==> src/rtl/armleocpu_storebuffer.sv <==
// Posted-write store buffer: in-order FIFO of word stores drained over a valid/ready bus,
// with a sticky write-error flag. Optional macro ARMLEOCPU_STOREBUF_HAZARD_EN selects exact
// load-address hazard detection instead of the conservative "not empty" stall.
module armleocpu_storebuffer #(
    parameter int unsigned DEPTH = 4,
    parameter int unsigned AW    = 32,
    localparam int unsigned CW   = $clog2(DEPTH) + 1
) (
    input  logic          clk,
    input  logic          rst_n,

    input  logic          i_store_valid,
    output logic          o_store_ready,
    input  logic [AW-1:0] i_store_addr,
    input  logic [31:0]   i_store_data,
    input  logic [3:0]    i_store_mask,

    output logic          o_m_valid,
    input  logic          i_m_ready,
    output logic [AW-1:0] o_m_addr,
    output logic [31:0]   o_m_data,
    output logic [3:0]    o_m_strb,
    input  logic [1:0]    i_m_resp,

    output logic          o_empty,
    output logic [CW-1:0] o_count,

    input  logic [AW-1:0] i_load_addr,
    output logic          o_load_hazard,

    output logic          o_store_error,
    output logic [AW-1:0] o_store_error_addr,
    input  logic          i_store_error_clear
);

    localparam int unsigned PW = CW - 1;

    logic [AW-3:0] r_addr [DEPTH];
    logic [31:0]   r_data [DEPTH];
    logic [3:0]    r_strb [DEPTH];

    // Pointers carry one extra MSB so full and empty are distinguishable.
    logic [PW:0]   r_wptr;
    logic [PW:0]   r_rptr;
    logic          r_error;
    logic [AW-1:0] r_error_addr;

    logic [PW-1:0] w_widx;
    logic [PW-1:0] w_ridx;
    logic [CW-1:0] w_count;
    logic          w_empty;
    logic          w_full;
    logic          w_push;
    logic          w_pop;
    logic          w_new_error;
    logic          w_hazard;
    logic          w_unused;

    assign w_widx  = r_wptr[PW-1:0];
    assign w_ridx  = r_rptr[PW-1:0];
    assign w_count = r_wptr - r_rptr;
    assign w_empty = (w_count == '0);
    assign w_full  = (w_count == CW'(DEPTH));

    assign w_push = i_store_valid && !w_full && (i_store_mask != 4'b0000);
    assign w_pop  = !w_empty && i_m_ready;
    // A fresh error wins over a same-cycle clear and recaptures the address.
    assign w_new_error = w_pop && (i_m_resp != 2'b00) && (!r_error || i_store_error_clear);

    assign w_unused = ^{i_store_addr[1:0], i_load_addr[1:0]};

    always_ff @(posedge clk or negedge rst_n) begin
        if (!rst_n) begin
            r_wptr <= '0;
            r_rptr <= '0;
        end else begin
            if (w_push) begin
                r_wptr <= r_wptr + 1'b1;
            end
            if (w_pop) begin
                r_rptr <= r_rptr + 1'b1;
            end
        end
    end

    // Entry storage needs no reset: contents are only observed while occupied.
    always_ff @(posedge clk) begin
        if (w_push) begin
            r_addr[w_widx] <= i_store_addr[AW-1:2];
            r_data[w_widx] <= i_store_data;
            r_strb[w_widx] <= i_store_mask;
        end
    end

    always_ff @(posedge clk or negedge rst_n) begin
        if (!rst_n) begin
            r_error      <= 1'b0;
            r_error_addr <= '0;
        end else if (w_new_error) begin
            r_error      <= 1'b1;
            r_error_addr <= {r_addr[w_ridx], 2'b00};
        end else if (i_store_error_clear) begin
            r_error      <= 1'b0;
        end
    end

`ifdef ARMLEOCPU_STOREBUF_HAZARD_EN
    always_comb begin
        w_hazard = 1'b0;
        for (int i = 0; i < DEPTH; i++) begin
            logic [PW-1:0] off;
            off = PW'(i) - w_ridx;
            if ((CW'(off) < w_count) && (r_addr[i] == i_load_addr[AW-1:2])) begin
                w_hazard = 1'b1;
            end
        end
    end
`else
    logic w_unused_load;
    assign w_unused_load = ^i_load_addr;
    assign w_hazard      = !w_empty;
`endif

    always_comb begin
        o_store_ready      = !w_full;
        o_m_valid          = !w_empty;
        o_m_addr           = '0;
        o_m_data           = '0;
        o_m_strb           = '0;
        if (!w_empty) begin
            o_m_addr = {r_addr[w_ridx], 2'b00};
            o_m_data = r_data[w_ridx];
            o_m_strb = r_strb[w_ridx];
        end
        o_empty            = w_empty;
        o_count            = w_count;
        o_load_hazard      = w_hazard;
        o_store_error      = r_error;
        o_store_error_addr = r_error_addr;
    end

endmodule
==> config.mk <==
export PLATFORM = ihp-sg13g2
export DESIGN_NAME = armleocpu_storebuffer
export DESIGN_NICKNAME = d
export VERILOG_FILES = /design/src/rtl/armleocpu_storebuffer.sv
export SDC_FILE = /design/constraint.sdc
export NUM_CORES = 1
export LEC_CHECK = 0
export ABC_CLOCK_PERIOD_IN_PS = 1600
export BUFFER_PORTS_ARGS = -buffer_cell sg13g2_buf_2
export CORE_MARGIN = 18
export CORE_UTILIZATION = 58
export CTS_BUF_LIST = sg13g2_buf_8
export DETAILED_ROUTE_END_ITERATION = 6
export PLACE_DENSITY = 0.86
export SYNTH_ARGS = -nofsm -noshare
export SYNTH_HDL_FRONTEND = slang
export SYNTH_SLANG_ARGS = --single-unit
==> constraint.sdc <==
create_clock -name clk -period 1.6 [get_ports clk]
set_input_delay 0.24 -clock clk [delete_from_list [all_inputs] [get_ports clk]]
set_output_delay 0.24 -clock clk [all_outputs]
set_load 0.02 [all_outputs]
==> results.md, run 1 <==
- Status: complete, no violations
- Max-Cap Viols: 0
- DRC violations left: 0
- Slew of the pin with the lowest slew margin: 0.254 ns
- Largest net degree at the start of global routing: 9
- First-pass GRT wire length: 62100 um
- Flop-to-flop setup slack: 0.10 ns
- R2R depth: 7
- Clock period minus worst slack: 1.57 ns
- Die Area: 58600 um^2
- # Taps: 0
- Hold buffer count at CTS: 0
- Max Fclk: 0.637 GHz
- Dpl cell area: 28000 um^2
- CP Data Arrival Time: 1.33 ns
- Worst Setup SP: r_rptr[0]
- CP Max Fanout: 8
- Number of buffers created by CTS: 47
- Final Skew: 0.00381 ns
- Yosys warnings: 1
- Cell Chain, Critical Path: buf_8, buf_8, buf_1, mux4_1, and2_1, buf_2
- ANT nets after route: 0
- Core Area: 41900 um^2
- Crit-path max cell delay: 0.28 ns
- RSZ-0062 raised after global routing: yes
- Clock Latency Late Sink: 0.28 ns
- Startpoint Class: flip-flop
- Yosys reg bits: 301
- Hold Vio Cnt, Final: 0
- Sequential-to-total area share from yosys stat: 59.8%
- Wirelength, routed: 40700 um
- WL/cell: 29.8 um
- Relative slew slack: 89.9%
- Critical path capture point: o_m_strb[2]
- Initial Utilization: 58.8%
- Most frequent CP cell: buf_8
- Vias in the first global route: 8589
- Die H: 242 um
- Detailed Routing Iterations Pass 1: 4
- Crit. End Element: output pin
- Max-slew violations: 0
- Clock-pin slew on the worst setup and hold paths: 0.03 ns
- Critical Path RT: 1.36 ns
- Clock buffer depth: 3
- Cell Pwr Density: 1150 nW/um^2
- Ant. Diodes: 0
- Slowest stage cell, crit path: mux4_1
- DR vias/cell: 5.54
- Io pins: 215
- Post-synth cell types: 27
- Iter 0 DRT Violations: 294
- Worst setup margin: 0.0307 ns
- Worst r2r src: r_rptr[2]
- Initial antenna violation count: 0
- IO Port Bufs: 176
- Peak VDD IR: 21900 uV
- GRT Residual Overflow: 0
- Hold/Removal Path Class: in2reg
- Netlist Area Pre-Place: 24600 um^2
- Via count: 7563
- Max-fanout violation count: 0
- FP Rows: 54
- Avg Cell Area, Syn: 29.6 um^2
- Post-route cell area: 29500 um^2
- Fraction of layout cells with a size suffix above 1: 22.1%
- Die X: 242 um
- Post-synthesis cell count: 833
- Area growth from synthesis to layout: 19.7%
- H-tree levels: 3
- CTS tree: built
- Part of the cycle the worst path needs: 98.1%
- HPWL Detailed: 31800 um
- Clock Sinks: 301
- DP Worst Slack: -0.0280 ns
- Worst r2r dst: r_data[3][6]
- Root Buffer: buf_8
- Leakage: 1010 nW
- Setup violators final: 0
- Routability cong.: 0.516
- Total GRT Usage: 9.09%
- Worst setup path class: reg2out
- Layout net count: 1470
-- registers in the layout (all words and copies together) (netlist names) --
register            count
r_data                128
o_store_error           1
r_rptr                  3
o_store_error_addr     30
r_wptr                  3
r_addr                120
r_strb                 16
-- cell usage in the layout, fill, tap and decap left out --
cell type | Yosys | final
buf_4 | 15 | 22
inv_4 | 1 | 1
nand3_1 | 3 | 3
dfrbpq_2 | 0 | 4
nor4_1 | 1 | 1
inv_1 | 3 | 3
and2_1 | 66 | 66
and4_1 | 1 | 1
a21oi_1 | 1 | 1
nand2_1 | 5 | 4
nand2b_1 | 1 | 1
buf_1 | 23 | 37
buf_8 | 19 | 60
tiehi | 1 | 264
nand2_2 | 0 | 1
or2_1 | 1 | 1
and3_2 | 0 | 1
nor2b_1 | 1 | 1
mux4_1 | 66 | 66
dfrbpq_1 | 301 | 297
nand4_1 | 5 | 5
buf_2 | 7 | 213
tielo | 1 | 4
nor2_1 | 1 | 1
xor2_1 | 1 | 1
xnor2_1 | 10 | 10
nand3b_1 | 1 | 1
mux2_1 | 294 | 294
-- final cells by class --
| type | instances | area, um^2 |
|---|---|---|
| tie cells | 268 | 1950 |
| repair buffers | 282 | 2760 |
| inverters | 4 | 27.2 |
| fillers | 1718 | 12500 |
| multi-input cells | 459 | 8820 |
| flip-flops and latches | 301 | 14800 |
| clock buffers | 50 | 1180 |
-- power by group --
part	internal, mW	switching (mW)	total, mW
Clock	2.30	1.79	4.10
Sequential	15.5	1.31	16.8
Combinational	7.40	5.62	13.0
-- repair_timing --
item | in CTS | in global routing
pin swaps | 4 | 5
setup buffers | 5 | 2
setup endpoints to repair | 70 | 181
hold endpoints to repair | 0 | 0
resized for setup | 31 | 33
-- cell families (layout without fill, tap and decap cells) --
logic type	after synthesis	after routing	synth area share (%)
mux	360	360	31.9
flops	301	301	59.8
simple gates	87	87	3.25
buf+inv	71	336	4.30
xor+xnor	11	11	0.648
other cells	2	268	0.0589
compound gates	1	1	0.0368
-- synth_stat cells --
library cell,n,area (um^2)
nor2b_1,1,9.07
nand2b_1,1,9.07
dfrbpq_1,301,14700
buf_16,3,136
nand3b_1,1,12.7
nor4_1,1,10.9
and2_1,66,599
nand4_1,5,54.4
nand2_1,5,36.3
buf_4,15,218
tiehi,1,7.26
inv_1,3,16.3
nor2_1,1,7.26
buf_1,23,167
a21oi_1,1,9.07
inv_4,1,10.9
buf_2,7,63.5
mux2_1,294,5330
or2_1,1,9.07
buf_8,19,448
nand3_1,3,27.2
and4_1,1,14.5
and3_1,1,12.7
xor2_1,1,14.5
mux4_1,66,2510
xnor2_1,10,145
tielo,1,7.26
-- per-layer routing --
layer	vias to the layer above	wire length, um	global-route usage (%)
Metal1	4130	-	-
Metal5	-	0	0
Metal4	0	191	0.0373
Metal3	35	17500	14.3
Metal2	3398	23000	23.0
-- through the flow --
step	utilization (%)	setup TNS, ns	cells	hold slack, ns	total power, mW
6_report	70.3	0	1364	0.164	33.9
4_1_cts	69.9	0	1362	0.139	33.9
3_5_place_dp	66.8	-0.279	1307	0.294	29.6
2_1_floorplan	-	0	1099	0.268	25.8
5_1_grt	70.3	-0.900	1364	0.132	35.4
3_3_place_gp	66.8	0	1307	0.280	29.2
-- critical path, delay by kind of cell (launching register included) --
family	cells	cell delay, ns
flops	1	0.21
mux	1	0.28
buf+inv	4	0.46
simple gates	1	0.09
-- worst min path at each step --
stage | startpoint | depth (start not counted) | end
final | i_store_error_clear | 3 | o_store_error
after global routing | i_store_addr[23] | 2 | r_addr[2][21]
after global placement | r_rptr[2] | 1 | r_rptr[2]
after detailed placement | r_rptr[2] | 1 | r_rptr[2]
after CTS | i_store_error_clear | 3 | o_store_error
after floorplan | r_rptr[2] | 1 | r_rptr[2]
Note: power is estimated with default switching activity, not from simulation.
==> inputs of run 2 (changes only) <==
--- a/config.mk
+++ b/config.mk
@@ -5,7 +5,7 @@
 export SDC_FILE = /design/constraint.sdc
 export NUM_CORES = 1
 export LEC_CHECK = 0
-export ABC_CLOCK_PERIOD_IN_PS = 1600
+export ABC_CLOCK_PERIOD_IN_PS = 1650
 export BUFFER_PORTS_ARGS = -buffer_cell sg13g2_buf_2
 export CORE_MARGIN = 18
 export CORE_UTILIZATION = 58
==> constraint.sdc (replaced) <==
create_clock -name clk -period 1.65 [get_ports clk]
set_input_delay 0.2475 -clock clk [delete_from_list [all_inputs] [get_ports clk]]
set_output_delay 0.2475 -clock clk [all_outputs]
set_load 0.02 [all_outputs]
==> run 2 against run 1 <==
Effect of this change: via count is 1.1% higher; flip-flop and latch count stayed put; total power fell by 3.0%; largest cell class unchanged; largest power group unchanged.
==> results.md, run 2 (synthesis gave the netlist of run 1 again) <==
- Most common cell after layout, fill and taps aside: dfrbpq_1
- DR vias/cell: 5.57 (+0.37%)
- Worst hold path cell count: 3 (unchanged)
- Core Area: 41900 um^2 (unchanged)
- Most frequent CP cell: buf_2
- Crit. End Element: output pin
- Iter 0 DRT Violations: 260 (-12%)
- Worst setup path class: reg2out
- # Taps: 0 (unchanged)
- Setup violators final: 0 (unchanged)
- Cell family with most CP delay: buffers and inverters
- Clock buffer depth: 3 (unchanged)
- Peak VDD IR: 12300 uV (-44%)
- RSZ-0062 raised after global routing: yes
- H-tree levels: 3 (unchanged)
- Biggest register: r_data
- Number of buffers created by CTS: 47 (unchanged)
- Wirelength, routed: 41000 um (+0.66%)
- Post-route cell area: 29600 um^2 (+0.28%)
- Startpoint Class: flip-flop
- IO Port Bufs: 176 (unchanged)
- Slew of the pin with the lowest slew margin: 0.264 ns (+0.00921 ns)
- Die Area: 58600 um^2 (unchanged)
- Most frequent cells in the layout: dfrbpq_1 (297), mux2_1 (294), tiehi (264)
- Clock Latency Late Sink: 0.28 ns (about the same)
- Status: complete, no violations
- Cell count along the critical path: 6 (unchanged)
- Io pins: 215 (unchanged)
- Clock period minus worst slack: 1.59 ns
- CP Data Arrival Time: 1.34 ns (about the same)
- CP Max Fanout: 8 (unchanged)
- WL Metal4: 146 um (-24%)
- Max Fclk: 0.630 GHz
- Initial Utilization: 58.8% (unchanged)
- Metal3 wire len: 17900 um (+2.3%)
- DRC violations left: 0 (unchanged)
- Total GRT Usage: 9.22% (+0.14 points)
- Largest register FFs: 128 (unchanged)
- Critical Path RT: 1.40 ns (+0.04 ns)
- Largest net degree at the start of global routing: 9 (unchanged)
- Cell Chain, Critical Path: buf_1, buf_2, buf_4, mux4_1, and2_1, buf_2
- Fin Setup TNS: 0 ns (unchanged)
- HPWL Detailed: 31900 um (+0.49%)
- Max-slew violations: 0 (unchanged)
- First-pass GRT wire length: 63000 um (+1.4%)
- Relative slew slack: 89.5% (-0.37 points)
- Part of the cycle the worst path needs: 96.2%
- Vias in the first global route: 8594 (+0.058%)
- Clock-pin slew on the worst setup and hold paths: 0.03 ns (about the same)
- WL/cell: 29.8 um (about the same)
- Final Skew: 0.00824 ns (+0.00443 ns)
- DRT Metal2 WL: 22900 um (-0.59%)
- Area growth from synthesis to layout: 20.0%
- Hold Vio Cnt, Final: 0 (unchanged)
- Hold buffer count at CTS: 0 (unchanged)
- Root Buffer: buf_8
- R2R depth: 9 (+2)
- Hold/Removal Path Class: in2reg
- Detailed Routing Iterations Pass 1: 4 (unchanged)
- ANT nets after route: 0 (unchanged)
- GRT Residual Overflow: 0 (unchanged)
- Max-fanout violation count: 0 (unchanged)
- Layout net count: 1480 (+0.68%)
- Ant. Diodes: 0 (unchanged)
- Slowest stage cell, crit path: dfrbpq_2
- Leakage: 1000 nW (-0.40%)
- Design Power: 32.9 mW (-3.0%)
- Die X: 242 um (unchanged)
- Die H: 242 um (unchanged)
- Initial antenna violation count: 0 (unchanged)
- Clock Sinks: 301 (unchanged)
- Routability cong.: 0.514 (-0.39%)
- FP Rows: 54 (unchanged)
- Cell Pwr Density: 1110 nW/um^2 (-3.3%)
- CTS tree: built
- Util after Layout: 70.5% (+0.19 points)
- Max-Cap Viols: 0 (unchanged)
- Fraction of layout cells with a size suffix above 1: 21.2% (-0.96 points)
- Crit-path max cell delay: 0.23 ns (-0.05 ns)
- Worst path buffer plus inverter count: 4 (unchanged)
- Via count: 7647 (+1.1%)
- Dpl cell area: 28000 um^2 (+0.16%)
run 2: cell count changes in the layout (fill, tap and decap cells not counted):
cell | previous run | this run
buf_1 | 37 | 57
buf_2 | 213 | 204
buf_4 | 22 | 17
buf_8 | 60 | 64
nand2_1 | 4 | 5
nand2_2 | 1 | 0
run 2: worst reg2reg max path, stage delays in order (launching register included):
cell	delay, ns
dfrbpq_2	0.22
xnor2_1	0.12
buf_1	0.10
buf_1	0.08
nand3b_1	0.10
buf_4	0.11
nand4_1	0.07
buf_2	0.18
buf_1	0.25
mux2_1	0.22
run 2: final cells by class:
type	count	area, um^2
clock buffers	50	1180
inverters	4	27.2
flip-flops and latches	301	14800
fillers	1715	12400
repair buffers	292	2840
tie cells	268	1950
multi-input cells	459	8820
run 2: worst paths after layout:
kind                       slack, ns                 from                endpoint
setup / recovery                0.06            r_rptr[1]            o_m_addr[31]
hold / removal                  0.17  i_store_error_clear           o_store_error
setup reg to reg                0.09            r_wptr[0]           r_data[0][24]
hold reg to reg                 0.29            r_rptr[2]               r_rptr[2]
max in group asynchronous       1.01                rst_n  o_store_error_addr[28]
min in group asynchronous       0.25                rst_n   o_store_error_addr[4]
run 2: what timing repair did:
item                                   4_1_cts  5_1_grt
setup endpoints to repair                   93      253
gates resized for setup                     32       25
endpoints found under the hold margin        0        0
pin swaps                                    2        3
setup buffers                                3        9
run 2: where the power goes:
part	switching, mW	internal (mW)
sequential	1.28	15.0
combinational	5.44	7.21
clock	1.73	2.23
total	8.45	24.5
run 2: metal layers:
metal / part of all wire (%) / global-route usage, % / vias to the layer above
Metal1: - / - / 4168
Metal2: 56 / 23.1 / 3429
Metal3: 44 / 14.6 / 44
Metal4: 0.36 / 0 / 6
Metal5: 0.12 / 0 / -
run 2: stage by stage:
stage          setup slack, ns  hold slack [ns]  instances
2_1_floorplan            0.368            0.268       1099
3_3_place_gp            0.0328            0.279       1312
3_5_place_dp           -0.0158            0.287       1312
4_1_cts                0.00262            0.144       1365
5_1_grt                -0.0549            0.132       1374
6_report                0.0622            0.170       1374
==> inputs of run 3 (changes only) <==
--- a/config.mk
+++ b/config.mk
@@ -10,6 +10,7 @@
 export CORE_MARGIN = 18
 export CORE_UTILIZATION = 58
 export CTS_BUF_LIST = sg13g2_buf_8
+export CTS_CLUSTER_DIAMETER = 150
 export DETAILED_ROUTE_END_ITERATION = 6
 export PLACE_DENSITY = 0.86
 export SYNTH_ARGS = -nofsm -noshare
==> constraint.sdc (replaced) <==
create_clock -name clk -period 1.65 [get_ports clk]
set_input_delay 0 -clock clk [delete_from_list [all_inputs] [get_ports clk]]
set_output_delay 0 -clock clk [all_outputs]
set_load 0.02 [all_outputs]
==> run 3 against run 2 <==
Effect of this change: largest power group unchanged; clock-buffer cell count unchanged; die area unchanged; highest routed layer is now Metal4; non-clock buffer count increased by 63; flip-flop and latch count unchanged; design area increased by 2.8%; critical path type is now reg2reg; register-to-register slack about the same; utilization increased by 2.0 points.
==> results.md, run 3 (synthesis gave the netlist of run 1 again) <==
- Status: complete, no violations
- Number of buffers created by CTS: 47 (unchanged)
- Die H: 242 um (unchanged)
- Die Area: 58600 um^2 (unchanged)
- HPWL Detailed: 31100 um (-2.4%)
- Io pins: 215 (unchanged)
- Initial Utilization: 58.8% (unchanged)
- Worst setup margin: 0.103 ns (+0.0413 ns)
- First-pass GRT wire length: 64700 um (+2.7%)
- Cell Pwr Density: 1070 nW/um^2 (-3.4%)
- Post-route cell area: 30400 um^2 (+2.8%)
- Cell Chain, Critical Path: xnor2_1, buf_1, nand3b_1, buf_4, nand4_1, buf_2, buf_1, mux2_1
- Root Buffer: buf_8
- Peak VDD IR: 11100 uV (-10%)
- Clock Latency Late Sink: 0.28 ns (about the same)
- Largest net degree at the start of global routing: 9 (unchanged)
- Hold/Removal Path Class: in2reg
- Placed insts: 1312 (unchanged)
- Critical path capture point: r_addr[2][3]
- Clock buffer depth: 3 (unchanged)
- Clock Sinks: 301 (unchanged)
- Max Fclk: 0.647 GHz (+2.7%)
- Most frequent cells in the layout: dfrbpq_1 (301), mux2_1 (294), tiehi (264)
- Crit-path max cell delay: 0.26 ns (+0.03 ns)
- Routability cong.: 0.515 (+0.18%)
- Crit. End Element: flip-flop
- Clock-pin slew on the worst setup and hold paths: 0.03 ns (about the same)
- Most frequent CP cell: buf_1
- Hold Vio Cnt, Final: 0 (unchanged)
- Total GRT Usage: 9.44% (+0.22 points)
- Worst r2r src: r_wptr[1]
- Critical Path RT: 1.81 ns (+0.41 ns)
- Fin cells: 1437 (+4.6%)
- Fillcell total: 1614 (-5.9%)
- Core Area: 41900 um^2 (unchanged)
- DP Worst Slack: 0.0671 ns (+0.0829 ns)
- Dpl cell area: 28000 um^2 (-0.32%)
- # Taps: 0 (unchanged)
- Area growth from synthesis to layout: 23.3%
- FP Rows: 54 (unchanged)
- Setup violators final: 0 (unchanged)
- WL/cell: 29.2 um (-2.2%)
- R2R depth: 8 (-1)
- Worst setup path class: reg2reg
- GRT Residual Overflow: 0 (unchanged)
- CTS tree: built
- Clock period minus worst slack: 1.55 ns (-0.0413 ns)
- Worst path buffer plus inverter count: 4 (unchanged)
- DR vias/cell: 5.47 (-1.8%)
- Biggest register: r_data
- Part of the cycle the worst path needs: 93.7% (-2.5 points)
- Leakage: 977 nW (-2.7%)
- Max-slew violations: 0 (unchanged)
- Ant. Diodes: 0 (unchanged)
- Startpoint Class: flip-flop
- CP Max Fanout: 8 (unchanged)
- Slew of the pin with the lowest slew margin: 0.276 ns (+0.0121 ns)
- IO Port Bufs: 176 (unchanged)
- ANT nets after route: 0 (unchanged)
- Largest register FFs: 128 (unchanged)
- Cell family with most CP delay: buffers and inverters
- Util after Layout: 72.5% (+2.0 points)
- Vias in the first global route: 8967 (+4.3%)
- Wirelength, routed: 41900 um (+2.3%)
- Worst Setup SP: r_wptr[1]
- RSZ-0062 raised after global routing: yes
- Via count: 7855 (+2.7%)
- Max-fanout violation count: 0 (unchanged)
- Layout net count: 1543 (+4.3%)
- Slowest stage cell, crit path: buf_1
- Cell count along the critical path: 8 (+2)
- CP Data Arrival Time: 1.71 ns (+0.37 ns)
- Max-Cap Viols: 0 (unchanged)
- Most common cell after layout, fill and taps aside: dfrbpq_1
- H-tree levels: 3 (unchanged)
- Die X: 242 um (unchanged)
- Iter 0 DRT Violations: 242 (-6.9%)
- Relative slew slack: 89.0% (-0.48 points)
- DRC violations left: 0 (unchanged)
- Detailed Routing Iterations Pass 1: 4 (unchanged)
- Final Skew: 0.00553 ns (-0.00271 ns)
- Initial antenna violation count: 0 (unchanged)
- Flop-to-flop setup slack: 0.10 ns (about the same)
- Fraction of layout cells with a size suffix above 1: 18.4% (-2.8 points)
- Worst r2r dst: r_addr[2][3]
run 3: changes by cell type in the layout (fill, tap and decap cells not counted):
cell / before / now
buf_1: 57 / 73
buf_4: 17 / 9
dlygate4sd3_1: 0 / 70
dfrbpq_1: 297 / 301
buf_2: 204 / 201
dfrbpq_2: 4 / 0
buf_8: 64 / 52
run 3: timing repair:
action / in CTS / in global routing
pin swaps: 0 / 3
endpoints found under the hold margin: 272 / 0
resized for setup: 13 / 11
setup endpoints to repair: 34 / 251
setup buffers: 0 / 5
hold buffers: 70 / 0
run 3: final cells by class:
| cell class | count | area, um^2 | share of cell area [%] |
|---|---|---|---|
| Clock buffer | 50 | 1180 | 3.88 |
| Inverter | 4 | 27.2 | 0.0896 |
| Multi-Input combinational cell | 459 | 8820 | 29.0 |
| Sequential cell | 301 | 14700 | 48.5 |
| Tie cell | 268 | 1950 | 6.40 |
| Timing Repair Buffer | 355 | 3670 | 12.1 |
run 3: worst min path at each step:
stage / start / end / depth (start not counted)
6_report: i_store_valid / r_wptr[0] / 4
3_3_place_gp: i_store_error_clear / o_store_error / 3
2_1_floorplan: rst_n / o_store_error / 0
3_5_place_dp: i_store_error_clear / o_store_error / 3
4_1_cts: i_store_valid / r_wptr[0] / 4
5_1_grt: i_store_valid / r_wptr[0] / 4
run 3: worst reg2reg max path, stage delays in order, from the launching register on:
cell	delay, ns
dfrbpq_1	0.23
xnor2_1	0.15
buf_1	0.13
nand3b_1	0.11
buf_4	0.11
nand4_1	0.07
buf_2	0.16
buf_1	0.26
mux2_1	0.22
run 3: per-stage QoR:
step           TNS, ns  hold slack [ns]  total power, mW
2_1_floorplan        0           0.0970             25.1
3_3_place_gp         0            0.196             28.3
3_5_place_dp         0            0.206             28.6
4_1_cts              0           0.0216             32.8
5_1_grt         -0.369           0.0171             34.2
6_report             0           0.0459             32.7
run 3: report_power, final:
part	switching (mW)	internal [mW]	total, mW
combinational	5.46	6.99	12.4
clock	1.72	2.23	3.96
sequential	1.26	15.0	16.3
run 3: metal layers:
layer	part of all wire [%]	routed length (um)	track usage [%]
Metal2	56	23400	23.6
Metal3	44	18200	15.0
Metal5	0	0	0
Metal4	0.64	270	0.0224
